Note: the PDK is modified. The flow below ran on ASAP7 with modified .lib files, in which the cells' delays, pin capacitances and power were randomly rescaled. The results are therefore not those of the original ASAP7. The other PDK files (.lef, .gds, wire RC) are unchanged.

==> config.mk <==
export PLATFORM = asap7
export DESIGN_NAME = fetch_ctrl_flat
export DESIGN_NICKNAME = d
export VERILOG_FILES = /design/src/rtl/fetch_ctrl_pkg.sv /design/src/rtl/fetch_ctrl_if.sv /design/src/rtl/fetch_ctrl_pc_gen.sv /design/src/rtl/fetch_ctrl.sv /design/src/flat_wrapper.sv
export SDC_FILE = /design/constraint.sdc
export NUM_CORES = 1
export LEC_CHECK = 0
export ABC_AREA = 0
export ABC_CLOCK_PERIOD_IN_PS = 270
export BUFFER_PORTS_ARGS = -buffer_cell BUFx2_ASAP7_75t_R
export CAP_MARGIN = 15
export CORE_MARGIN = 1
export CORE_UTILIZATION = 40
export CORNER = TC
export DETAILED_ROUTE_END_ITERATION = 10
export PLACE_DENSITY = 0.62
export SLEW_MARGIN = 20
export SYNTH_ARGS = -nofsm -noshare
export SYNTH_HDL_FRONTEND = slang
export SYNTH_HIERARCHICAL = 1
export SYNTH_MINIMUM_KEEP_SIZE = 0
export SYNTH_SLANG_ARGS = --single-unit
export TC_NLDM_LIB_FILES = /design/modified/asap7sc7p5t_AO_RVT_TT_nldm_211120.lib /design/modified/asap7sc7p5t_INVBUF_RVT_TT_nldm_220122.lib /design/modified/asap7sc7p5t_OA_RVT_TT_nldm_211120.lib /design/modified/asap7sc7p5t_SIMPLE_RVT_TT_nldm_211120.lib /design/modified/asap7sc7p5t_SEQ_RVT_TT_nldm_220123.lib
==> constraint.sdc <==
# times in ps, capacitances in fF
create_clock -name clk -period 270 [get_ports clk]
set_clock_uncertainty 5 [all_clocks]
set_input_delay 40.5 -clock clk [delete_from_list [all_inputs] [get_ports clk]]
set_output_delay 40.5 -clock clk [all_outputs]
set_load 5 [all_outputs]
==> src/rtl/fetch_ctrl_pkg.sv <==
// Shared types and constants for the instruction-fetch controller:
// bus widths, FSM state encoding and PC alignment helper.
package fetch_ctrl_pkg;

  localparam int REG_W  = 64;
  localparam int INST_W = 32;

  typedef logic [REG_W-1:0]  reg_bus_t;
  typedef logic [INST_W-1:0] inst_bus_t;

  localparam reg_bus_t ZERO_WORD = '0;

  typedef enum logic [1:0] {
    FC_IDLE = 2'd0,
    FC_REQ  = 2'd1,
    FC_WAIT = 2'd2,
    FC_HOLD = 2'd3
  } fc_state_e;

  // Instructions are word aligned; the low two address bits are never used.
  function automatic reg_bus_t align_pc(input reg_bus_t pc);
    return pc & ~reg_bus_t'(3);
  endfunction

endpackage

==> src/rtl/fetch_ctrl_if.sv <==
// Fetch-side bundle: execute redirect, instruction-memory handshake and
// the decode-facing valid/ready instruction channel.
interface fetch_ctrl_if;
  import fetch_ctrl_pkg::*;

  logic      redirect_valid;
  reg_bus_t  redirect_pc;
  logic      imem_req;
  reg_bus_t  imem_addr;
  logic      imem_gnt;
  logic      imem_rvalid;
  inst_bus_t imem_rdata;
  logic      inst_valid;
  inst_bus_t inst;
  reg_bus_t  inst_pc;
  logic      inst_ready;

  modport master (
    input  redirect_valid, redirect_pc, imem_gnt, imem_rvalid, imem_rdata, inst_ready,
    output imem_req, imem_addr, inst_valid, inst, inst_pc
  );

  modport slave (
    output redirect_valid, redirect_pc, imem_gnt, imem_rvalid, imem_rdata, inst_ready,
    input  imem_req, imem_addr, inst_valid, inst, inst_pc
  );

endinterface

==> src/rtl/fetch_ctrl_pc_gen.sv <==
// Program counter: reset load, sequential +4 step and aligned redirect,
// with redirect taking priority over the sequential step.
module fetch_ctrl_pc_gen
  import fetch_ctrl_pkg::*;
#(
  parameter reg_bus_t RESET_PC = ZERO_WORD
) (
  input  logic     clk,
  input  logic     rst,
  input  logic     load,
  input  reg_bus_t target,
  input  logic     inc,
  output reg_bus_t pc
);

  // NOTE: state registers use non-blocking assignment so every flop samples
  // the pre-edge values of its neighbours, matching real hardware.
  always_ff @(posedge clk) begin
    if (rst)       pc <= RESET_PC;
    else if (load) pc <= align_pc(target);
    else if (inc)  pc <= pc + reg_bus_t'(4);
  end

endmodule

==> src/rtl/fetch_ctrl.sv <==
// Instruction-fetch controller: one outstanding imem request, wrong-path
// squash on redirect, and a single-entry output buffer towards decode.
module fetch_ctrl
  import fetch_ctrl_pkg::*;
#(
  parameter reg_bus_t RESET_PC = ZERO_WORD
) (
  input  logic         clk,
  input  logic         rst,
  fetch_ctrl_if.master bus
);

  fc_state_e state, state_nxt;
  reg_bus_t  pc;
  reg_bus_t  req_pc;
  logic      drop, drop_nxt;
  inst_bus_t inst_q;
  reg_bus_t  inst_pc_q;
  logic      deliver;
  logic      pc_inc;
  logic      pc_load;
  logic      granted;

  assign granted = (state == FC_REQ) && bus.imem_gnt;
  assign pc_load = bus.redirect_valid && (state != FC_IDLE);

  fetch_ctrl_pc_gen #(.RESET_PC(RESET_PC)) u_pc_gen (
    .clk    (clk),
    .rst    (rst),
    .load   (pc_load),
    .target (bus.redirect_pc),
    .inc    (pc_inc),
    .pc     (pc)
  );

  always_ff @(posedge clk) begin
    if (rst) begin
      state     <= FC_IDLE;
      drop      <= 1'b0;
      req_pc    <= '0;
      inst_q    <= '0;
      inst_pc_q <= '0;
    end else begin
      state <= state_nxt;
      drop  <= drop_nxt;
      if (granted) req_pc <= pc;
      if (deliver) begin
        inst_q    <= bus.imem_rdata;
        inst_pc_q <= req_pc;
      end
    end
  end

  // NOTE: every signal driven here gets a default first, so no path through
  // the case can leave one unassigned and infer a latch.
  always_comb begin
    state_nxt = state;
    drop_nxt  = drop;
    deliver   = 1'b0;
    pc_inc    = 1'b0;
    unique case (state)
      FC_IDLE: state_nxt = FC_REQ;
      FC_REQ: begin
        if (bus.imem_gnt) begin
          pc_inc    = 1'b1;
          drop_nxt  = bus.redirect_valid;
          state_nxt = FC_WAIT;
        end
      end
      FC_WAIT: begin
        if (bus.imem_rvalid) begin
          drop_nxt = 1'b0;
          if (!drop && !bus.redirect_valid) begin
            deliver   = 1'b1;
            state_nxt = FC_HOLD;
          end else begin
            state_nxt = FC_REQ;
          end
        end else if (bus.redirect_valid) begin
          drop_nxt = 1'b1;
        end
      end
      FC_HOLD: begin
        // A redirect squashes the held word even when decode is ready.
        if (bus.redirect_valid || bus.inst_ready) state_nxt = FC_REQ;
      end
      default: state_nxt = FC_IDLE;
    endcase
  end

  assign bus.imem_req   = (state == FC_REQ);
  assign bus.imem_addr  = pc;
  assign bus.inst_valid = (state == FC_HOLD);
  assign bus.inst       = inst_q;
  assign bus.inst_pc    = inst_pc_q;

endmodule

==> src/flat_wrapper.sv <==
// flat-port wrapper written by rule: the top's interface ports become plain ports
module fetch_ctrl_flat import fetch_ctrl_pkg::*;
#(
  parameter reg_bus_t RESET_PC = ZERO_WORD
)
  (clk, rst, bus_redirect_valid, bus_redirect_pc, bus_imem_gnt, bus_imem_rvalid, bus_imem_rdata, bus_inst_ready, bus_imem_req, bus_imem_addr, bus_inst_valid, bus_inst, bus_inst_pc);
  fetch_ctrl_if bus_i ();
  input  logic clk;
  input  logic rst;
  input wire logic [$bits(bus_i.redirect_valid)-1:0] bus_redirect_valid;
  input wire logic [$bits(bus_i.redirect_pc)-1:0] bus_redirect_pc;
  input wire logic [$bits(bus_i.imem_gnt)-1:0] bus_imem_gnt;
  input wire logic [$bits(bus_i.imem_rvalid)-1:0] bus_imem_rvalid;
  input wire logic [$bits(bus_i.imem_rdata)-1:0] bus_imem_rdata;
  input wire logic [$bits(bus_i.inst_ready)-1:0] bus_inst_ready;
  output wire logic [$bits(bus_i.imem_req)-1:0] bus_imem_req;
  output wire logic [$bits(bus_i.imem_addr)-1:0] bus_imem_addr;
  output wire logic [$bits(bus_i.inst_valid)-1:0] bus_inst_valid;
  output wire logic [$bits(bus_i.inst)-1:0] bus_inst;
  output wire logic [$bits(bus_i.inst_pc)-1:0] bus_inst_pc;
  assign bus_i.redirect_valid = bus_redirect_valid;
  assign bus_i.redirect_pc = bus_redirect_pc;
  assign bus_i.imem_gnt = bus_imem_gnt;
  assign bus_i.imem_rvalid = bus_imem_rvalid;
  assign bus_i.imem_rdata = bus_imem_rdata;
  assign bus_i.inst_ready = bus_inst_ready;
  assign bus_imem_req = bus_i.imem_req;
  assign bus_imem_addr = bus_i.imem_addr;
  assign bus_inst_valid = bus_i.inst_valid;
  assign bus_inst = bus_i.inst;
  assign bus_inst_pc = bus_i.inst_pc;
  fetch_ctrl #(.RESET_PC(RESET_PC)) u_core (.clk(clk), .rst(rst), .bus(bus_i));
endmodule
==> asap7_excerpts/config.mk <==
# Some lines of asap7/config.mk
# The design's config.mk overrides what is set with ?=.
export DONT_USE_CELLS          = *x1p*_ASAP7* *xp*_ASAP7*
export DONT_USE_CELLS          += SDF* ICG*
export IO_PLACER_H             ?= M4
export IO_PLACER_V             ?= M5
export PLACE_DENSITY ?= 0.60
export MIN_ROUTING_LAYER       ?= M2
export MIN_CLK_ROUTING_LAYER   ?= M4
export MAX_ROUTING_LAYER       ?= M7
==> asap7_excerpts/tech.lef <==
# Some lines of asap7/lef/asap7_tech_1x_201209.lef
LAYER M2
  TYPE ROUTING ;
  DIRECTION HORIZONTAL ;
  WIDTH 0.018 ;
  PITCH 0.045 0.036 ;
END M2
LAYER M3
  TYPE ROUTING ;
  DIRECTION VERTICAL ;
  PITCH 0.036 ;
  WIDTH 0.018 ;
END M3
LAYER M4
  TYPE ROUTING ;
  DIRECTION HORIZONTAL ;
  PITCH 0.048 ;
  WIDTH 0.024 ;
END M4
LAYER M5
  TYPE ROUTING ;
  DIRECTION VERTICAL ;
  PITCH 0.048 ;
  WIDTH 0.024 ;
END M5
LAYER M6
  TYPE ROUTING ;
  DIRECTION HORIZONTAL ;
  PITCH 0.064 ;
  WIDTH 0.032 ;
END M6
LAYER M7
  TYPE ROUTING ;
  DIRECTION VERTICAL ;
  PITCH 0.064 ;
  WIDTH 0.032 ;
  TYPE ROUTING ;
  DIRECTION VERTICAL ;
END M7
# Some lines of asap7/lef/asap7sc7p5t_28_R_1x_220121a.lef
SITE asap7sc7p5t
  CLASS CORE ;
  SIZE 0.054 BY 0.270 ;
END asap7sc7p5t
==> asap7_excerpts/setRC.tcl <==
# Some lines of asap7/setRC.tcl
# Resistance in kohm and capacitance in fF, per um of wire. Final timing uses extracted values instead.
set_layer_rc -layer M2 -resistance 4.62311E-02 -capacitance 1.84542E-01
set_layer_rc -layer M3 -resistance 3.63251E-02 -capacitance 1.53955E-01
set_layer_rc -layer M4 -resistance 2.03083E-02 -capacitance 1.89434E-01
set_layer_rc -layer M5 -resistance 1.93005E-02 -capacitance 1.71593E-01
set_layer_rc -layer M6 -resistance 1.18619E-02 -capacitance 1.76146E-01
set_layer_rc -layer M7 -resistance 1.25311E-02 -capacitance 1.47030E-01
set_wire_rc -signal -resistance 3.23151E-02 -capacitance 1.73323E-01
set_wire_rc -clock -resistance 5.13971E-02 -capacitance 1.44549E-01
==> asap7_excerpts/modified/cells.lib <==
/* modified .lib (not the original values) */
/* Excerpt of the modified library that the flow read. It holds, for a selection of cell families,
   the type with the most instances after synthesis (run 1). It also covers part of the worst setup
   path after synthesis (run 1). Some of that path's arcs have their delay table, with only the
   index points near the path's slews and loads. Where several tables fit an arc's edges, the
   slowest sets its delay; tables that set no delay on this path are left out. The other tables are
   samples, cut to their first index points. All files have the units and conditions of the first.
   Everything else is left out. */
/* /design/modified/asap7sc7p5t_AO_RVT_TT_nldm_211120.lib (modified) */
library (asap7sc7p5t_AO_RVT_TT_nldm_211120) {
  delay_model : table_lookup;
  capacitive_load_unit (1,ff);
  leakage_power_unit : "1pW";
  time_unit : "1ps";
  voltage_unit : "1V";
  input_threshold_pct_fall : 50;
  input_threshold_pct_rise : 50;
  nom_voltage : 0.7;
  output_threshold_pct_fall : 50;
  output_threshold_pct_rise : 50;
  slew_lower_threshold_pct_fall : 10;
  slew_lower_threshold_pct_rise : 10;
  slew_upper_threshold_pct_fall : 90;
  slew_upper_threshold_pct_rise : 90;
  lu_table_template (delay_template_7x7_x1) {
    variable_1 : input_net_transition;
    variable_2 : total_output_net_capacitance;
  }
  power_lut_template (power_template_7x7_x1) {
    variable_1 : input_transition_time;
    variable_2 : total_output_net_capacitance;
  }
  cell (AO32x2_ASAP7_75t_R) {
    area : 0.13122;
    pin (Y) {
      direction : output;
      function : "(A1 * A2 * A3) + (B1 * B2)";
      timing () {
        related_pin : "A3";
        timing_sense : positive_unate;
        timing_type : combinational;
        when : "(A1 * A2 * !B1 * !B2)";
        cell_rise (delay_template_7x7_x1) {
          index_1 ("10, 20, 40");
          index_2 ("1.44, 2.88");
          values ( \
            "27.1544, 31.0228", \
            "28.8248, 32.6961", \
            "31.905, 35.7069" \
          );
        }
      }
    }
    pin (A1) {
      direction : input;
      capacitance : 0.554155;
    }
    pin (A2) {
      direction : input;
      capacitance : 0.454155;
    }
    pin (A3) {
      direction : input;
      capacitance : 0.505755;
    }
    pin (B1) {
      direction : input;
      capacitance : 0.484466;
    }
    pin (B2) {
      direction : input;
      capacitance : 0.437465;
    }
  }
  cell (AOI221x1_ASAP7_75t_R) {
    area : 0.20412;
    leakage_power () {
      value : 94.3712;
    }
    pin (Y) {
      direction : output;
      function : "(!A1 * !B1 * !C) + (!A1 * !B2 * !C) + (!A2 * !B1 * !C) + (!A2 * !B2 * !C)";
      internal_power () {
        related_pin : "C";
        when : "(!A1 * !A2 * !B1 * !B2)";
        rise_power (power_template_7x7_x1) {
          index_1 ("5, 10, 20");
          index_2 ("0.72, 1.44, 2.88");
          values ( \
            "0.17107, 0.173625, 0.174388", \
            "0.167366, 0.168635, 0.169535", \
            "0.164481, 0.166454, 0.16902" \
          );
        }
      }
    }
    pin (A1) {
      direction : input;
      capacitance : 0.961682;
    }
    pin (A2) {
      direction : input;
      capacitance : 0.910654;
    }
    pin (B1) {
      direction : input;
      capacitance : 0.961336;
    }
    pin (B2) {
      direction : input;
      capacitance : 0.916804;
    }
    pin (C) {
      direction : input;
      capacitance : 0.947487;
    }
  }
}
/* /design/modified/asap7sc7p5t_INVBUF_RVT_TT_nldm_220122.lib (modified) */
library (asap7sc7p5t_INVBUF_RVT_TT_nldm_211120) {
  lu_table_template (delay_template_7x7_x1) {
    variable_1 : input_net_transition;
    variable_2 : total_output_net_capacitance;
  }
  power_lut_template (power_template_7x7_x1) {
    variable_1 : input_transition_time;
    variable_2 : total_output_net_capacitance;
  }
  cell (BUFx2_ASAP7_75t_R) {
    area : 0.0729;
    leakage_power () {
      value : 70.9415;
    }
    pin (Y) {
      direction : output;
      function : "A";
    }
    pin (A) {
      direction : input;
      capacitance : 0.560993;
    }
  }
  cell (BUFx6f_ASAP7_75t_R) {
    area : 0.1458;
    pin (Y) {
      direction : output;
      function : "A";
      timing () {
        related_pin : "A";
        timing_sense : positive_unate;
        timing_type : combinational;
        cell_fall (delay_template_7x7_x1) {
          index_1 ("5, 10, 20, 40");
          index_2 ("5.76, 11.52, 23.04");
          values ( \
            "11.2247, 13.5557, 17.7167", \
            "12.3604, 14.6962, 18.8636", \
            "14.5569, 16.893, 21.0504", \
            "18.3534, 20.7706, 24.9621" \
          );
        }
      }
    }
    pin (A) {
      direction : input;
      capacitance : 1.26301;
    }
  }
  cell (INVx1_ASAP7_75t_R) {
    area : 0.04374;
    leakage_power () {
      value : 36.3227;
    }
    pin (Y) {
      direction : output;
      function : "!A";
      timing () {
        related_pin : "A";
        timing_sense : negative_unate;
        timing_type : combinational;
        cell_rise (delay_template_7x7_x1) {
          index_1 ("5, 10, 20");
          index_2 ("0.72, 1.44, 2.88");
          values ( \
            "4.48965, 6.39681, 10.1241", \
            "5.65458, 7.55034, 11.2534", \
            "7.53558, 9.92459, 13.757" \
          );
        }
      }
      internal_power () {
        related_pin : "A";
        rise_power (power_template_7x7_x1) {
          index_1 ("5, 10");
          index_2 ("0.72, 1.44, 2.88");
          values ( \
            "0.136165, 0.139728, 0.142135", \
            "0.130185, 0.133547, 0.134576" \
          );
        }
      }
    }
    pin (A) {
      direction : input;
      capacitance : 0.557935;
    }
  }
}
/* /design/modified/asap7sc7p5t_OA_RVT_TT_nldm_211120.lib (modified) */
library (asap7sc7p5t_OA_RVT_TT_nldm_211120) {
  lu_table_template (delay_template_7x7_x1) {
    variable_1 : input_net_transition;
    variable_2 : total_output_net_capacitance;
  }
  cell (OA21x2_ASAP7_75t_R) {
    area : 0.10206;
    leakage_power () {
      value : 179.6;
    }
    pin (Y) {
      direction : output;
      function : "(A1 * B) + (A2 * B)";
      timing () {
        related_pin : "A1";
        timing_sense : positive_unate;
        timing_type : combinational;
        cell_rise (delay_template_7x7_x1) {
          index_1 ("5, 10, 20");
          index_2 ("1.44, 2.88");
          values ( \
            "13.6727, 16.0633", \
            "14.6585, 17.0475", \
            "16.8043, 19.157" \
          );
        }
      }
    }
    pin (A1) {
      direction : input;
      capacitance : 0.671168;
    }
    pin (A2) {
      direction : input;
      capacitance : 0.707718;
    }
    pin (B) {
      direction : input;
      capacitance : 0.692911;
    }
  }
}
/* /design/modified/asap7sc7p5t_SIMPLE_RVT_TT_nldm_211120.lib (modified) */
library (asap7sc7p5t_SIMPLE_RVT_TT_nldm_211120) {
  lu_table_template (delay_template_7x7_x1) {
    variable_1 : input_net_transition;
    variable_2 : total_output_net_capacitance;
  }
  cell (AND3x1_ASAP7_75t_R) {
    area : 0.08748;
    leakage_power () {
      value : 70.532;
    }
    pin (Y) {
      direction : output;
      function : "(A * B * C)";
      timing () {
        related_pin : "A";
        timing_sense : positive_unate;
        timing_type : combinational;
        cell_rise (delay_template_7x7_x1) {
          index_1 ("5, 10, 20");
          index_2 ("0.72, 1.44");
          values ( \
            "16.8655, 19.7779", \
            "17.8632, 20.8121", \
            "20.0701, 22.9342" \
          );
        }
      }
    }
    pin (A) {
      direction : input;
      capacitance : 0.701808;
    }
    pin (B) {
      direction : input;
      capacitance : 0.658088;
    }
    pin (C) {
      direction : input;
      capacitance : 0.657225;
    }
  }
  cell (NAND2x1_ASAP7_75t_R) {
    area : 0.08748;
    leakage_power () {
      value : 69.339;
    }
    pin (Y) {
      direction : output;
      function : "(!A) + (!B)";
      timing () {
        related_pin : "B";
        timing_sense : negative_unate;
        timing_type : combinational;
        cell_rise (delay_template_7x7_x1) {
          index_1 ("10, 20, 40");
          index_2 ("0.72, 1.44, 2.88");
          values ( \
            "10.3652, 13.432, 19.4231", \
            "13.5746, 17.1155, 23.1045", \
            "18.1314, 22.9625, 30.4839" \
          );
        }
      }
    }
    pin (A) {
      direction : input;
      capacitance : 1.28724;
    }
    pin (B) {
      direction : input;
      capacitance : 1.28743;
    }
  }
  cell (NOR2x1_ASAP7_75t_R) {
    area : 0.08748;
    leakage_power () {
      value : 41.0314;
    }
    pin (Y) {
      direction : output;
      function : "(!A * !B)";
      timing () {
        related_pin : "A";
        timing_sense : negative_unate;
        timing_type : combinational;
        cell_rise (delay_template_7x7_x1) {
          index_1 ("5, 10");
          index_2 ("0.72, 1.44");
          values ( \
            "7.50189, 9.76969", \
            "8.71725, 11.003" \
          );
        }
      }
    }
    pin (A) {
      direction : input;
      capacitance : 1.14155;
    }
    pin (B) {
      direction : input;
      capacitance : 1.15959;
    }
  }
  cell (OR4x1_ASAP7_75t_R) {
    area : 0.10206;
    leakage_power () {
      value : 65.7319;
    }
    pin (Y) {
      direction : output;
      function : "(A) + (B) + (C) + (D)";
    }
    pin (A) {
      direction : input;
      capacitance : 0.828683;
    }
    pin (B) {
      direction : input;
      capacitance : 0.767078;
    }
    pin (C) {
      direction : input;
      capacitance : 0.76141;
    }
    pin (D) {
      direction : input;
      capacitance : 0.788452;
    }
  }
  cell (OR4x2_ASAP7_75t_R) {
    area : 0.11664;
    pin (Y) {
      direction : output;
      function : "(A) + (B) + (C) + (D)";
      timing () {
        related_pin : "A";
        timing_sense : positive_unate;
        timing_type : combinational;
        cell_fall (delay_template_7x7_x1) {
          index_1 ("5, 10");
          index_2 ("2.88, 5.76");
          values ( \
            "34.4686, 40.0959", \
            "35.0962, 40.7117" \
          );
        }
      }
    }
    pin (A) {
      direction : input;
      capacitance : 0.82601;
    }
    pin (B) {
      direction : input;
      capacitance : 0.766692;
    }
    pin (C) {
      direction : input;
      capacitance : 0.76217;
    }
    pin (D) {
      direction : input;
      capacitance : 0.786376;
    }
  }
  cell (OR5x1_ASAP7_75t_R) {
    area : 0.11664;
    pin (Y) {
      direction : output;
      function : "(A) + (B) + (C) + (D) + (E)";
      timing () {
        related_pin : "D";
        timing_sense : positive_unate;
        timing_type : combinational;
        cell_fall (delay_template_7x7_x1) {
          index_1 ("20, 40, 80");
          index_2 ("0.72, 1.44");
          values ( \
            "36.3636, 39.8032", \
            "39.061, 42.5107", \
            "43.2094, 46.7485" \
          );
        }
      }
      timing () {
        related_pin : "E";
        timing_sense : positive_unate;
        timing_type : combinational;
        cell_fall (delay_template_7x7_x1) {
          index_1 ("20, 40");
          index_2 ("1.44, 2.88, 5.76");
          values ( \
            "40.2351, 45.7678, 54.7809", \
            "42.7008, 48.2256, 57.2376" \
          );
        }
      }
    }
    pin (A) {
      direction : input;
      capacitance : 0.718159;
    }
    pin (B) {
      direction : input;
      capacitance : 0.652837;
    }
    pin (C) {
      direction : input;
      capacitance : 0.650528;
    }
    pin (D) {
      direction : input;
      capacitance : 0.651404;
    }
    pin (E) {
      direction : input;
      capacitance : 0.703262;
    }
  }
  cell (TIELOx1_ASAP7_75t_R) {
    area : 0.04374;
    leakage_power () {
      value : 1.14236;
    }
    pin (L) {
      direction : output;
      function : "0";
    }
  }
  cell (XNOR2x2_ASAP7_75t_R) {
    area : 0.16038;
    leakage_power () {
      value : 215.249;
    }
    pin (Y) {
      direction : output;
      function : "(A * B) + (!A * !B)";
      timing () {
        related_pin : "A";
        timing_sense : positive_unate;
        timing_type : combinational;
        when : "B";
        cell_rise (delay_template_7x7_x1) {
          index_1 ("5, 10, 20");
          index_2 ("1.44, 2.88");
          values ( \
            "24.3551, 28.4654", \
            "25.6392, 29.7489", \
            "28.1395, 32.2357" \
          );
        }
      }
    }
    pin (A) {
      direction : input;
      capacitance : 1.19637;
    }
    pin (B) {
      direction : input;
      capacitance : 1.15663;
    }
  }
}
/* /design/modified/asap7sc7p5t_SEQ_RVT_TT_nldm_220123.lib (modified) */
library (asap7sc7p5t_SEQ_RVT_TT_nldm_220123) {
  lu_table_template (delay_template_7x7) {
    variable_1 : input_net_transition;
    variable_2 : total_output_net_capacitance;
  }
  power_lut_template (passive_power_template_7x1) {
    variable_1 : input_transition_time;
  }
  cell (DFFHQNx1_ASAP7_75t_R) {
    area : 0.2916;
    leakage_power () {
      value : 144.734;
    }
    pin (QN) {
      direction : output;
      function : "IQN";
      timing () {
        related_pin : "CLK";
        timing_sense : non_unate;
        timing_type : rising_edge;
        cell_fall (delay_template_7x7) {
          index_1 ("5, 10");
          index_2 ("2.88, 5.76, 11.52");
          values ( \
            "63.6605, 77.0809, 99.363", \
            "65.5377, 78.9586, 101.235" \
          );
        }
      }
    }
    pin (CLK) {
      direction : input;
      capacitance : 0.560188;
      internal_power () {
        when : "(!D * !QN)";
        fall_power (passive_power_template_7x1) {
          index_1 ("5, 10, 20");
          values ( \
            "0.395948, 0.393579, 0.389509" \
          );
        }
      }
    }
    pin (D) {
      direction : input;
      capacitance : 0.65941;
    }
    ff (IQN,IQNN) {
      clocked_on : "CLK";
      next_state : "!D";
    }
  }
}
The following results are with the modified .lib, not the original.
* Word-level counts from Yosys, hierarchy flattened
Cells that the tools add are included.
** Storage, ports and cells
- Output and inout port bits :: 162
- Register bits :: 227
** Cells by class
- Add/subtract/negate cells :: 1
- Multiplexer cells :: 16
- Eq/ne operators :: 7
- Reductions and logical operators :: 13
** Operators by type and width (count)
- $mux 64 :: 2
- $add 64x3->64 const B :: 1
- $mux 1 :: 8
- $mux 2 :: 4
- $pmux 2 s4 :: 1
- $reduce_and 3->1 :: 2
- $reduce_bool 2->1 :: 3
- $eq 2x2->1 const B :: 2
- $ne 2x2->1 const B :: 2
- $logic_and 1x1->1 :: 3
- $ne 3x3->1 const B :: 1
- $eq 2x1->1 const B :: 1
- $logic_not 1->1 :: 2
- $logic_not 2->1 :: 1
- $ne 2x1->1 const B :: 1
- $pmux 1 s2 :: 1
- $reduce_or 2->1 :: 1
- $logic_or 1x1->1 :: 1

* Longest topological paths before layout
Gate-level depths: netlist (run 1).
- Depth after elaboration :: 5
- Depth in mapped cells :: 12
- Mapped depth without buffers :: 9

* By module
The synthesis (run 1) kept the hierarchy.
** By module, submodules not included
- fetch_ctrl :: seq. area each 47.531 µm², times used 1, area each 111.887 µm², cells each 791
- fetch_ctrl_pc_gen :: seq. area each 18.079 µm², times used 1, area each 65.595 µm², cells each 577

* Worst setup path before layout (run 1)
Ideal clock, no wire load.
- Path type :: reg-to-reg
- Start point :: register u_core.u_pc_gen.pc[5]
- End point :: register u_core.u_pc_gen.pc[41]
- Buffers on the path :: 1
- Arrival time :: 277.5 ps
- Slack :: -34.4 ps
- Cell stages (with the launch flop) :: 8
- Clock period less this slack :: 304.4 ps
- Data required time :: 243.1 ps
- Path through :: DFFHQNx1 OR5x1 BUFx6f OR4x2 OR3x2 OR5x1 NAND2x1 AO32x2
** Between the ends
- Cells in the longest elaborated chain, start to end :: 3
** RTL lines
- start, declared :: line fetch_ctrl_pc_gen.sv:13 : output reg_bus_t pc
- start signal, assigned :: line fetch_ctrl_pc_gen.sv:20 : else if (load) pc <= align_pc(target);
- start signal, assigned :: line fetch_ctrl_pc_gen.sv:21 : else if (inc) pc <= pc + reg_bus_t'(4);
- $add 64x3->64 :: line fetch_ctrl_pc_gen.sv:21
- $mux 64 :: line fetch_ctrl_pc_gen.sv:21
- $mux 64 :: line fetch_ctrl_pc_gen.sv:20
Every way passes these cells. The select of a mux whose other input is x is not followed.
A chain may end at the register's enable or synchronous reset.

* Final worst setup path (run 1)
- Start point :: register u_core.u_pc_gen.pc[15]
- End point :: register u_core.u_pc_gen.pc[57]
Same word-level chain as after synthesis.

* Cells and area after synthesis (run 1), for the excerpt's cell types
** Instances and area
- INVx1 :: count 267, total area 11.679 µm²
- DFFHQNx1 :: count 225, total area 65.610 µm²
- BUFx2 :: count 129, total area 9.404 µm²
- AND3x1 :: count 113, total area 9.885 µm²
- AOI221x1 :: count 96, total area 19.596 µm²
- OR4x1 :: count 56, total area 5.715 µm²
- NAND2x1 :: count 42, total area 3.674 µm²
- NOR2x1 :: count 38, total area 3.324 µm²
- OA21x2 :: count 15, total area 1.531 µm²
- OR5x1 :: count 13, total area 1.516 µm²
- XNOR2x2 :: count 12, total area 1.925 µm²
- BUFx6f :: count 3, total area 0.437 µm²
- AO32x2 :: count 3, total area 0.394 µm²
- OR4x2 :: count 1, total area 0.117 µm²
- TIELOx1 :: count 1, total area 0.044 µm²
- types not in the excerpt (23) :: count 354, total area 42.632 µm²
- total :: count 1368, total area 177.482 µm²

* Cell delays on the worst setup path before layout (run 1)
Ideal clock, no wire load.
** Start of the path
- Path type :: reg-to-reg
- Launch clock arrival :: 0.0 ps
** Arcs
- DFFHQNx1 :: arc CLK to QN, transitions rise to fall, input transition 0.0 ps, output load 3.49 fF, arc delay 64.6 ps
- OR5x1 :: arc D to Y, transitions fall to fall, input transition 41.9 ps, output load 1.26 fF, arc delay 41.9 ps
- BUFx6f :: arc A to Y, transitions fall to fall, input transition 15.5 ps, output load 8.43 fF, arc delay 14.6 ps
- OR4x2 :: arc A to Y, transitions fall to fall, input transition 8.9 ps, output load 5.36 fF, arc delay 39.8 ps
- OR3x2 :: arc B to Y, transitions fall to fall, input transition 23.8 ps, output load 4.99 fF, arc delay 36.3 ps
- OR5x1 :: arc E to Y, transitions fall to fall, input transition 20.3 ps, output load 1.74 fF, arc delay 41.4 ps
- NAND2x1 :: arc B to Y, transitions fall to rise, input transition 18.0 ps, output load 0.51 fF, arc delay 11.9 ps
- AO32x2 :: arc A3 to Y, transitions rise to rise, input transition 21.6 ps, output load 0.66 fF, arc delay 27.0 ps
** End of the path
- Arrival time :: 277.5 ps
- Data required time :: 243.1 ps
- Slack :: -34.4 ps

The following results are with the modified .lib, not the original.
==> results.cfg, run 1 <==
[placement]
place_area_um2 = 204
dp_hpwl_um = 3540
placed_cells = 1796
io_buffers = 259
gp_congestion = 0.638
pre_cts_ws_ps = -18.4

[synth]
yosysUniqueCellTypes = 38
synth-seq-cells = 225
postSynthCellCount = 1368
yosysTopAreaCell = DFFHQNx1
yosysSeqAreaShare_pct = 37.0
synth.area.top_cells = DFFHQNx1, AOI221x1, INVx1
synthesis.area_um2 = 177
synth.avg_cell_area_um2 = 0.130
synth_top_area_share_pct = 37.0
yosysWarnings = 34

[hold_path]
whs_path_depth = 5
min_path_type = input port to flip-flop
min_to = u_core/u_pc_gen/pc[50]$_SDFFE_PP0P_
worstHoldStart = bus_redirect_pc[50]

[finish]
final_area_um2 = 218
num_antenna_cells = 0
fin_cells = 1924
area_delta_synth_final_pct = 22.6
final_common_cell = BUFx2
layout_common_cells = BUFx2, INVx1, DFFHQNx1
fin_nets = 1852
layout-drive-gt1-share_pct = 36.9

[setup_path]
cp-end-kind = flip-flop
cp_max_fo = 5
cp.arrival_ps = 319
startpoint_type = flip-flop
r2r-start = u_core/u_pc_gen/pc[15]$_SDFFE_PP0P_
regToRegEndpoint = u_core/u_pc_gen/pc[57]$_SDFFE_PP0P_
r2r_cells = 8
rrSetupSlack_ps = -13
crit_required_ps = 307
critPathKind = flip-flop to flip-flop

[die]
io_pins = 264
die_area_um2 = 532
dieHeight_um = 23.1
dieWidth_um = 23.1
core_area_um2 = 437
initial_utilization_pct = 40.6
rows = 77

[routing]
wl_m2_um = 2050
drtIter0Drc = 314
drt-pass1-iter-count = 4
postRouteAntennaNets = 0
wirelength_um = 4870
drc_errors = 0
route.m4.wl_um = 445
via_count = 14400
routed-wl-m3_um = 2220
routedWlPerCell_um = 2.53
vias_per_cell = 7.46

[timing]
layout_setup_ws_ps = -12.5
max_freq_mhz = 3540
final_max_slew_viol_count = 0
setup_viol = 23
rsz0062_at_grt = yes
period_share_pct = 105
hold_viol = 0
maxSlewHeadroom_pct = 47.9
worstMarginPinSlew_ps = 167
layout_min_cycle_time_ps = 283

[clocking]
cts_buffer_depth = 3
htreeDepth = 1
cts_tree = done
numClockSinks = 225
cts_made_buffers = 29
clk_latency_ps = 61
root_buffer = BUFx4
path_clk_slew_ps = 11

[run_status]
status = complete, but fails checks
violations = negative setup slack

[power]
p_leak_uw = 0.130
ir_drop_mv = 4.30
cellPowerDensity_nw_per_um2 = 8800

[global_routing]
overflow = 0
grt_max_degree = 99
grt_pass1_vias = 12900
grt_pass1_wl_um = 7290
track_usage_pct = 10.6

[flow_run]
maxCapViolations = 0
==> synth_stat cells <==
cell type and number:
DFFHQNx1 225, OA211x2 9, OAI21x1 13, TIELOx1 1
OR5x1 13, AND2x2 19, AO32x1 19, OA21x2 15
INVx3 1, AO22x1 33, INVx2 1, AOI211x1 66
AO32x2 3, OR4x2 1, AOI221x1 96, NAND2x1 42
OR2x2 24, NOR2x1 38, OA31x2 1, BUFx6f 3
XNOR2x2 12, NOR3x1 3, XNOR2x1 1, AOI21x1 5
OR4x1 56, BUFx4f 1, OR3x1 40, AND3x1 113
BUFx12f 5, BUFx3 16, AO221x1 3, OR3x2 2
AND4x1 66, OAI22x1 6, AO31x2 2, BUFx2 129
INVx1 267, AO21x1 18
==> worst max-delay path by stage <==
stage	startpoint	endpoint	slack, ps
2_1_floorplan	u_core/u_pc_gen/pc[4]$_SDFFE_PP0P_	u_core/u_pc_gen/pc[41]$_SDFFE_PP0P_	-29
3_3_place_gp	u_core/u_pc_gen/pc[6]$_SDFFE_PP0P_	u_core/u_pc_gen/pc[63]$_SDFFE_PP0P_	-18
3_5_place_dp	u_core/u_pc_gen/pc[6]$_SDFFE_PP0P_	u_core/u_pc_gen/pc[63]$_SDFFE_PP0P_	-18
4_1_cts	u_core/u_pc_gen/pc[2]$_SDFFE_PP0P_	u_core/u_pc_gen/pc[47]$_SDFFE_PP0P_	-11
5_1_grt	u_core/u_pc_gen/pc[6]$_SDFFE_PP0P_	u_core/u_pc_gen/pc[57]$_SDFFE_PP0P_	-17
6_report	u_core/u_pc_gen/pc[15]$_SDFFE_PP0P_	u_core/u_pc_gen/pc[57]$_SDFFE_PP0P_	-13
==> timing repair <==
item,CTS,global route
resized for setup,5,19
setup buffers,7,18
pin swaps,16,31
endpoints found under the hold margin,28,5
setup endpoints to repair,31,49
hold buffers,48,5
==> layer usage <==
layer	up-vias	part of all wire, %	GRT usage, %
M3	904	46	20.1
M2	7716	42	26.4
M6	0	0.062	0
M1	5550	-	-
M4	185	9.1	2.81
M5	2	3.1	2.28
M7	-	0	0
==> kinds of logic (layout without fill, tap and decap cells) <==
family | count (synthesis) | count (layout) | synth area share [%]
flip-flops | 225 | 225 | 37.0
AND/OR/NAND/NOR | 417 | 417 | 21.9
AO/OA/AOI/OAI | 289 | 289 | 26.1
other | 1 | 2 | 0.0246
buffers and inverters | 423 | 824 | 13.8
XOR/XNOR | 13 | 13 | 1.18
==> sequential cells by signal, indices dropped and copies added (netlist names) <==
name                cells
u_core/drop             1
u_core/req_pc          64
u_core/u_pc_gen/pc     62
u_core/state            2
u_core/bus.inst        32
u_core/bus.inst_pc     64
==> power by group <==
group	switching [uW]	internal, uW	total (uW)	leakage [uW]
combinational	300	166	467	0.0945
sequential	32.2	738	770	0.0315
clock	397	283	679	0.00426
total	729	1190	1920	0.130
==> stage by stage <==
step	util, %	TNS (ps)	hold WS [ps]	total power [uW]
after global placement	46.8	-239	49.6	1230
final	49.8	-156	5.13	1920
after CTS	49.2	-108	0.0384	1920
after global routing	49.8	-284	0.146	1980
after detailed placement	46.8	-285	50.0	1240
after floorplan	-	-277	37.0	1130
==> cell type report <==
cell class              count  area, um^2
repair buffers            504        41.3
tie cells                   2      0.0875
multi-input cells         719        87.7
well taps                 154        4.49
flip-flops and latches    225        65.7
fillers                  2312         219
clock buffers              40        5.66
clock inverters            11       0.685
inverters                 269        12.1
==> critical path, cell delays in order (launching register included) <==
cell and delay (ps):
DFFHQNx1 63, BUFx3 19, OR4x1 29, OR4x2 40
BUFx6f 14, OR2x2 19, OR4x1 33, NAND2x1 15
AO32x1 24
(Power assumes the default switching activity.)
==> inputs of run 2 (changes only) <==
--- a/config.mk
+++ b/config.mk
@@ -21,3 +21,4 @@
 export SYNTH_MINIMUM_KEEP_SIZE = 0
 export SYNTH_SLANG_ARGS = --single-unit
 export TC_NLDM_LIB_FILES = /design/modified/asap7sc7p5t_AO_RVT_TT_nldm_211120.lib /design/modified/asap7sc7p5t_INVBUF_RVT_TT_nldm_220122.lib /design/modified/asap7sc7p5t_OA_RVT_TT_nldm_211120.lib /design/modified/asap7sc7p5t_SIMPLE_RVT_TT_nldm_211120.lib /design/modified/asap7sc7p5t_SEQ_RVT_TT_nldm_220123.lib
+export TNS_END_PERCENT = 10
The following results are with the modified .lib, not the original.
==> run 2 against run 1 <==
  * The flow still finishes with violations (negative setup slack)
  * Worst setup slack improved by 5.8 ps
  * Maximum frequency increased by 2.1%
  * Wire length about the same
  * Flip-flop and latch count unchanged
  * Die area unchanged
  * Via count decreased by 0.88%
  * Global-route usage about the same
==> results.cfg, run 2 (synthesized netlist as in run 1, its figures left out) <==
[die]
dieHeight_um = 23.1
initial_utilization_pct = 40.6
io_pins = 264
die_area_um2 = 532
rows = 77
core_area_um2 = 437
dieWidth_um = 23.1

[power]
p_leak_uw = 0.125
report.power.total_uw = 1920
intPower_uw = 1190
ir_drop_mv = 4.90
switching_power_uw = 733
p_seq_share_pct = 40.0
cellPowerDensity_nw_per_um2 = 9000
p_comb_share_pct = 24.1
clockPowerShare_pct = 35.9
sw_frac_of_total_pct = 38.1

[clocking]
clk_latency_ps = 62
cts_made_buffers = 29
root_buffer = BUFx4
cts_tree = done
numClockSinks = 225
htreeDepth = 1
cts_buffer_depth = 3
path_clk_slew_ps = 10

[global_routing]
track_usage_pct = 10.6
grt_max_degree = 99
grt_pass1_vias = 12800
grt_pass1_wl_um = 7270
overflow = 0

[placement]
dp_hpwl_um = 3460
place_area_um2 = 203
io_buffers = 259
gp_congestion = 0.603

[setup_path]
rrSetupSlack_ps = -7
cp-end-kind = flip-flop
crit_required_ps = 318
startpoint_type = flip-flop
cp.arrival_ps = 325
cp_max_fo = 5
r2r-start = u_core/u_pc_gen/pc[33]$_SDFFE_PP0P_
cp_cell_sequence = BUFx3, BUFx3, OR4x1, OR4x1, OR5x1, OR3x1, XNOR2x1, AO22x1
cpMaxStageDelayCell = DFFHQNx1
crit_start = u_core/u_pc_gen/pc[33]$_SDFFE_PP0P_
critPathKind = flip-flop to flip-flop
slowest_delay_ps = 51

[routing]
wirelength_um = 4870
postRouteAntennaNets = 0
wl_m2_um = 2000
drc_errors = 0
vias_per_cell = 7.54
routed-wl-m3_um = 2230
via_count = 14200
route.m4.wl_um = 506
drtIter0Drc = 280
drt-pass1-iter-count = 4
routedWlPerCell_um = 2.58

[hold_path]
min_path_type = input port to flip-flop
worstHoldStart = bus_redirect_pc[11]

[flow_run]
maxCapViolations = 0

[timing]
layout_setup_ws_ps = -6.72
final_max_slew_viol_count = 0
period_share_pct = 102
maxSlewHeadroom_pct = 56.8
max_freq_mhz = 3610
layout_min_cycle_time_ps = 277
setup_viol = 12
hold_viol = 0
worstMarginPinSlew_ps = 138
rsz0062_at_grt = yes

[run_status]
status = complete, but fails checks
violations = negative setup slack

[finish]
final_area_um2 = 214
final_common_cell = BUFx2
num_antenna_cells = 0
layout_common_cells = BUFx2, INVx1, DFFHQNx1
area_delta_synth_final_pct = 20.4
fin_nets = 1814
layout-drive-gt1-share_pct = 35.4
[run 2: path summary, 6_finish.rpt]
check	end	depth (start not counted)
worst min register to register	u_core/req_pc[47]$_SDFFE_PP0P_	1
worst max register to register	u_core/u_pc_gen/pc[63]$_SDFFE_PP0P_	8
worst min-delay path	u_core/u_pc_gen/pc[11]$_SDFFE_PP0P_	4
worst max-delay path	u_core/u_pc_gen/pc[63]$_SDFFE_PP0P_	8
[run 2: metal layers]
| metal | track usage (%) | vias up | share of wire [%] |
|---|---|---|---|
| M7 | 0 | - | 0 |
| M6 | 0 | 0 | 0 |
| M5 | 2.21 | 0 | 2.9 |
| M4 | 3.00 | 177 | 10 |
| M3 | 19.9 | 951 | 46 |
| M2 | 26.8 | 7627 | 41 |
| M1 | - | 5475 | - |
[run 2: critical path: cells and delay by family, from the launching register on]
family                 cells  cell delay [ps]
AND/OR/NAND/NOR            4              134
XOR/XNOR                   1               23
flip-flops                 1               51
buffers and inverters      2               29
AO/OA/AOI/OAI              1               25
[run 2: cell type report]
type | count | area, um^2
tie | 2 | 0.0875
fill | 2298 | 223
tap | 154 | 4.49
timing repair buffer | 466 | 37.7
sequential | 225 | 65.7
clock inverter | 10 | 0.642
clock buffer | 43 | 5.88
inverter | 269 | 11.8
multi-input combinational | 719 | 87.4
[run 2: what timing repair did]
item / 4_1_cts / 5_1_grt
hold buffers: 43 / 6
gates cloned: 0 / 1
gates resized for setup: 8 / 9
pin swaps: 5 / 7
endpoints found under the hold margin: 32 / 6
setup buffers: 1 / 3
setup endpoints to repair: 15 / 22
[run 2: power by group through the flow]
stage	Clock, uW	Sequential, uW	Combinational (uW)
global route	734	771	485
CTS	699	770	459
finish	691	769	464
floorplan	0	785	349
global placement	0	784	447
detailed placement	0	784	449
[run 2: metrics by stage]
| stage | instances | hold WS, ps | utilization [%] | worst slack, ps | TNS [ps] |
|---|---|---|---|---|---|
| after detailed placement | 1781 | 50.0 | 46.4 | -12.5 | -99.4 |
| after global placement | 1781 | 50.4 | 46.4 | -12.1 | -88.2 |
| final | 1888 | 3.55 | 48.9 | -6.72 | -49.7 |
| after CTS | 1878 | 0.126 | 48.7 | -8.07 | -38.4 |
| after global routing | 1888 | 0.0606 | 48.9 | -9.93 | -101 |
| after floorplan | 1369 | 37.0 | - | -29.1 | -330 |
==> inputs of run 3 (changes only) <==
--- a/config.mk
+++ b/config.mk
@@ -6,19 +6,17 @@
 export NUM_CORES = 1
 export LEC_CHECK = 0
 export ABC_AREA = 0
-export ABC_CLOCK_PERIOD_IN_PS = 270
+export ABC_CLOCK_PERIOD_IN_PS = 350
 export BUFFER_PORTS_ARGS = -buffer_cell BUFx2_ASAP7_75t_R
 export CAP_MARGIN = 15
 export CORE_MARGIN = 1
 export CORE_UTILIZATION = 40
 export CORNER = TC
 export DETAILED_ROUTE_END_ITERATION = 10
-export PLACE_DENSITY = 0.62
+export PLACE_DENSITY = 0.61
 export SLEW_MARGIN = 20
 export SYNTH_ARGS = -nofsm -noshare
 export SYNTH_HDL_FRONTEND = slang
-export SYNTH_HIERARCHICAL = 1
-export SYNTH_MINIMUM_KEEP_SIZE = 0
 export SYNTH_SLANG_ARGS = --single-unit
 export TC_NLDM_LIB_FILES = /design/modified/asap7sc7p5t_AO_RVT_TT_nldm_211120.lib /design/modified/asap7sc7p5t_INVBUF_RVT_TT_nldm_220122.lib /design/modified/asap7sc7p5t_OA_RVT_TT_nldm_211120.lib /design/modified/asap7sc7p5t_SIMPLE_RVT_TT_nldm_211120.lib /design/modified/asap7sc7p5t_SEQ_RVT_TT_nldm_220123.lib
 export TNS_END_PERCENT = 10
==> constraint.sdc (replaced) <==
# times in ps, capacitances in fF
create_clock -name clk -period 350 [get_ports clk]
set_clock_uncertainty 5 [all_clocks]
set_input_delay 52.5 -clock clk [delete_from_list [all_inputs] [get_ports clk]]
set_output_delay 52.5 -clock clk [all_outputs]
set_load 5 [all_outputs]
The following results are with the modified .lib, not the original.
==> run 3 against run 2 <==
  * Sequential share of layout area up 4.6 points
  * Non-clock buffer count decreased by 149
  * Worst hold slack better by 0.67 ps
  * The flow now finishes without violations
  * Register-to-register slack gained 44 ps
  * Count of clock-buffer cells in the layout decreased by 3
==> results.cfg, run 3 <==
[power]
ir_drop_mv = 2.45
p_comb_share_pct = 20.5
switching_power_uw = 530
intPower_uw = 894
report.power.total_uw = 1420
clockPowerShare_pct = 37.3
p_leak_uw = 0.126
cellPowerDensity_nw_per_um2 = 7790
p_seq_share_pct = 42.1
sw_frac_of_total_pct = 37.2

[routing]
vias_per_cell = 7.31
drtIter0Drc = 314
postRouteAntennaNets = 0
drc_errors = 0
via_count = 12200
routedWlPerCell_um = 2.40
drt-pass1-iter-count = 4
wirelength_um = 4010

[finish]
layout-drive-gt1-share_pct = 44.3
fillers = 2128
final_common_cell = BUFx2
layout_common_cells = BUFx2, INVx1, DFFHQNx1
fin_nets = 1608
utilization_pct = 47.8
area_delta_synth_final_pct = 17.7
num_antenna_cells = 0

[global_routing]
grt_pass1_wl_um = 6040
grt_max_degree = 69
grt_pass1_vias = 10800
overflow = 0
track_usage_pct = 9.87

[timing]
max_freq_mhz = 3190
period_share_pct = 89.4
worstMarginPinSlew_ps = 130
fin_hold_ws_ps = 4.22
layout_setup_ws_ps = 36.9
final_max_slew_viol_count = 0
rsz0062_at_grt = no
fin_tns_setup_ps = 0
layout_min_cycle_time_ps = 313
setup_viol = 0
maxSlewHeadroom_pct = 59.2
hold_viol = 0

[setup_path]
cp-end-kind = flip-flop
cp_max_fo = 8
cp_cell_sequence = OR4x1, OR4x1, OR3x2, OR3x1, OA211x2, AO221x2
crit_required_ps = 397
critPathKind = flip-flop to flip-flop
cpMaxStageDelayCell = DFFHQNx1
slowest_delay_ps = 74
critPathBufInv = 0
crit_start = u_core.u_pc_gen.pc[11]$_SDFFE_PP0P_
r2r-start = u_core.u_pc_gen.pc[11]$_SDFFE_PP0P_
crit_path_frequent_cell = OR4x1
cp_top_family = simple AND/OR/NAND/NOR gates
rrSetupSlack_ps = 37
cp.arrival_ps = 360
startpoint_type = flip-flop

[run_status]
status = completed

[placement]
gp_congestion = 0.595
pre_cts_ws_ps = 46.2
dp_hpwl_um = 2940
io_buffers = 257

[synth]
synth_ff_type = DFFHQNx1
postSynthCellCount = 1261
synth_most_common_cell = INVx1
synth_top_area_share_pct = 41.5
synth_commonest_cells = INVx1, DFFHQNx1, OA211x2
synth.area.top_cells = DFFHQNx1, OA211x2, NAND2x1
yosysWarnings = 1
synthArstFlopShare_pct = 0
yosysUniqueCellTypes = 37
yosysTopAreaCell = DFFHQNx1
synthesis.area_um2 = 155
synth-seq-cells = 221
yosysSeqAreaShare_pct = 41.5
synth.avg_cell_area_um2 = 0.123

[die]
core_area_um2 = 382
die_area_um2 = 471
initial_utilization_pct = 40.6
rows = 72
dieWidth_um = 21.7
io_pins = 264
dieHeight_um = 21.7

[flow_run]
maxCapViolations = 0

[clocking]
numClockSinks = 221
root_buffer = BUFx4
cts_made_buffers = 29
cts_buffer_depth = 3
cts_setup_buffers = 0
path_clk_slew_ps = 10
clk_latency_ps = 62
cts_tree = done
htreeDepth = 1

[hold_path]
worstHoldStart = bus_redirect_pc[46]
min_path_type = input port to flip-flop
-- run 3: cell types whose count changed in the layout (fill, tap and decap cells not counted), moves of 66 or more --
| cell | before | now |
|---|---|---|
| AND3x1 | 113 | 19 |
| AOI211x1 | 66 | 0 |
| AOI221x1 | 96 | 0 |
| BUFx3 | 140 | 48 |
| NAND2x1 | 42 | 146 |
| OA211x2 | 9 | 168 |
-- run 3: path summary, 6_finish.rpt --
kind,to,depth (start not counted)
setup / recovery,u_core.u_pc_gen.pc[62]$_SDFFE_PP0P_,6
hold / removal,u_core.u_pc_gen.pc[46]$_SDFFE_PP0P_,3
setup reg to reg,u_core.u_pc_gen.pc[62]$_SDFFE_PP0P_,6
hold reg to reg,u_core.bus.inst_pc[37]$_SDFFE_PP0P_,2
-- run 3: what timing repair did --
action | in CTS | in global routing
hold endpoints to repair | 5 | 0
resized for setup | 0 | 0
hold buffers | 5 | 0
-- run 3: kinds of logic (layout without fill, tap and decap cells) --
logic type | Yosys count | in the layout | synth area share [%]
AOI/OAI and AO/OA | 287 | 287 | 21.3
other | 1 | 4 | 0.0282
and+or+nand+nor | 397 | 397 | 23.4
DFF | 221 | 221 | 41.5
buffers and inverters | 334 | 597 | 11.6
xor gates and xnor gates | 21 | 21 | 2.22
-- run 3: cell type report --
class	instances	area (um^2)	share of cell area, %
tie	4	0.175	0.0958
clock inverter	12	1.05	0.575
multi-input combinational	705	72.8	39.8
timing repair buffer	317	24.4	13.4
inverter	228	10.0	5.47
tap	144	4.20	2.30
clock buffer	40	5.66	3.10
sequential	221	64.4	35.3
-- run 3: worst reg2reg max path: stages, from the launching register on --
cell and delay [ps]:
DFFHQNx1 74, OR4x1 47, OR4x1 44, OR3x2 42
OR3x1 38, OA211x2 23, AO221x2 33
-- run 3: per-layer routing --
| metal | up-vias | track usage [%] | routed length [um] |
|---|---|---|---|
| M1 | 4706 | - | - |
| M2 | 6570 | 23.8 | 1660 |
| M3 | 744 | 18.7 | 1820 |
| M4 | 191 | 3.00 | 371 |
| M5 | 0 | 2.71 | 157 |
| M6 | 0 | 0 | 0 |
| M7 | - | 0 | 0 |
-- run 3: power groups by stage --
stage	registers, uW	clock network [uW]	logic, uW
floorplan	604	0	231
global placement	611	0	291
detailed placement	611	0	292
CTS	600	539	294
global route	602	565	307
finish	600	531	292
-- run 3: stage by stage --
stage          cell area, um^2  cells
2_1_floorplan              155   1264
3_3_place_gp               176   1614
3_5_place_dp               176   1614
4_1_cts                    183   1671
5_1_grt                    183   1671
6_report                   183   1671
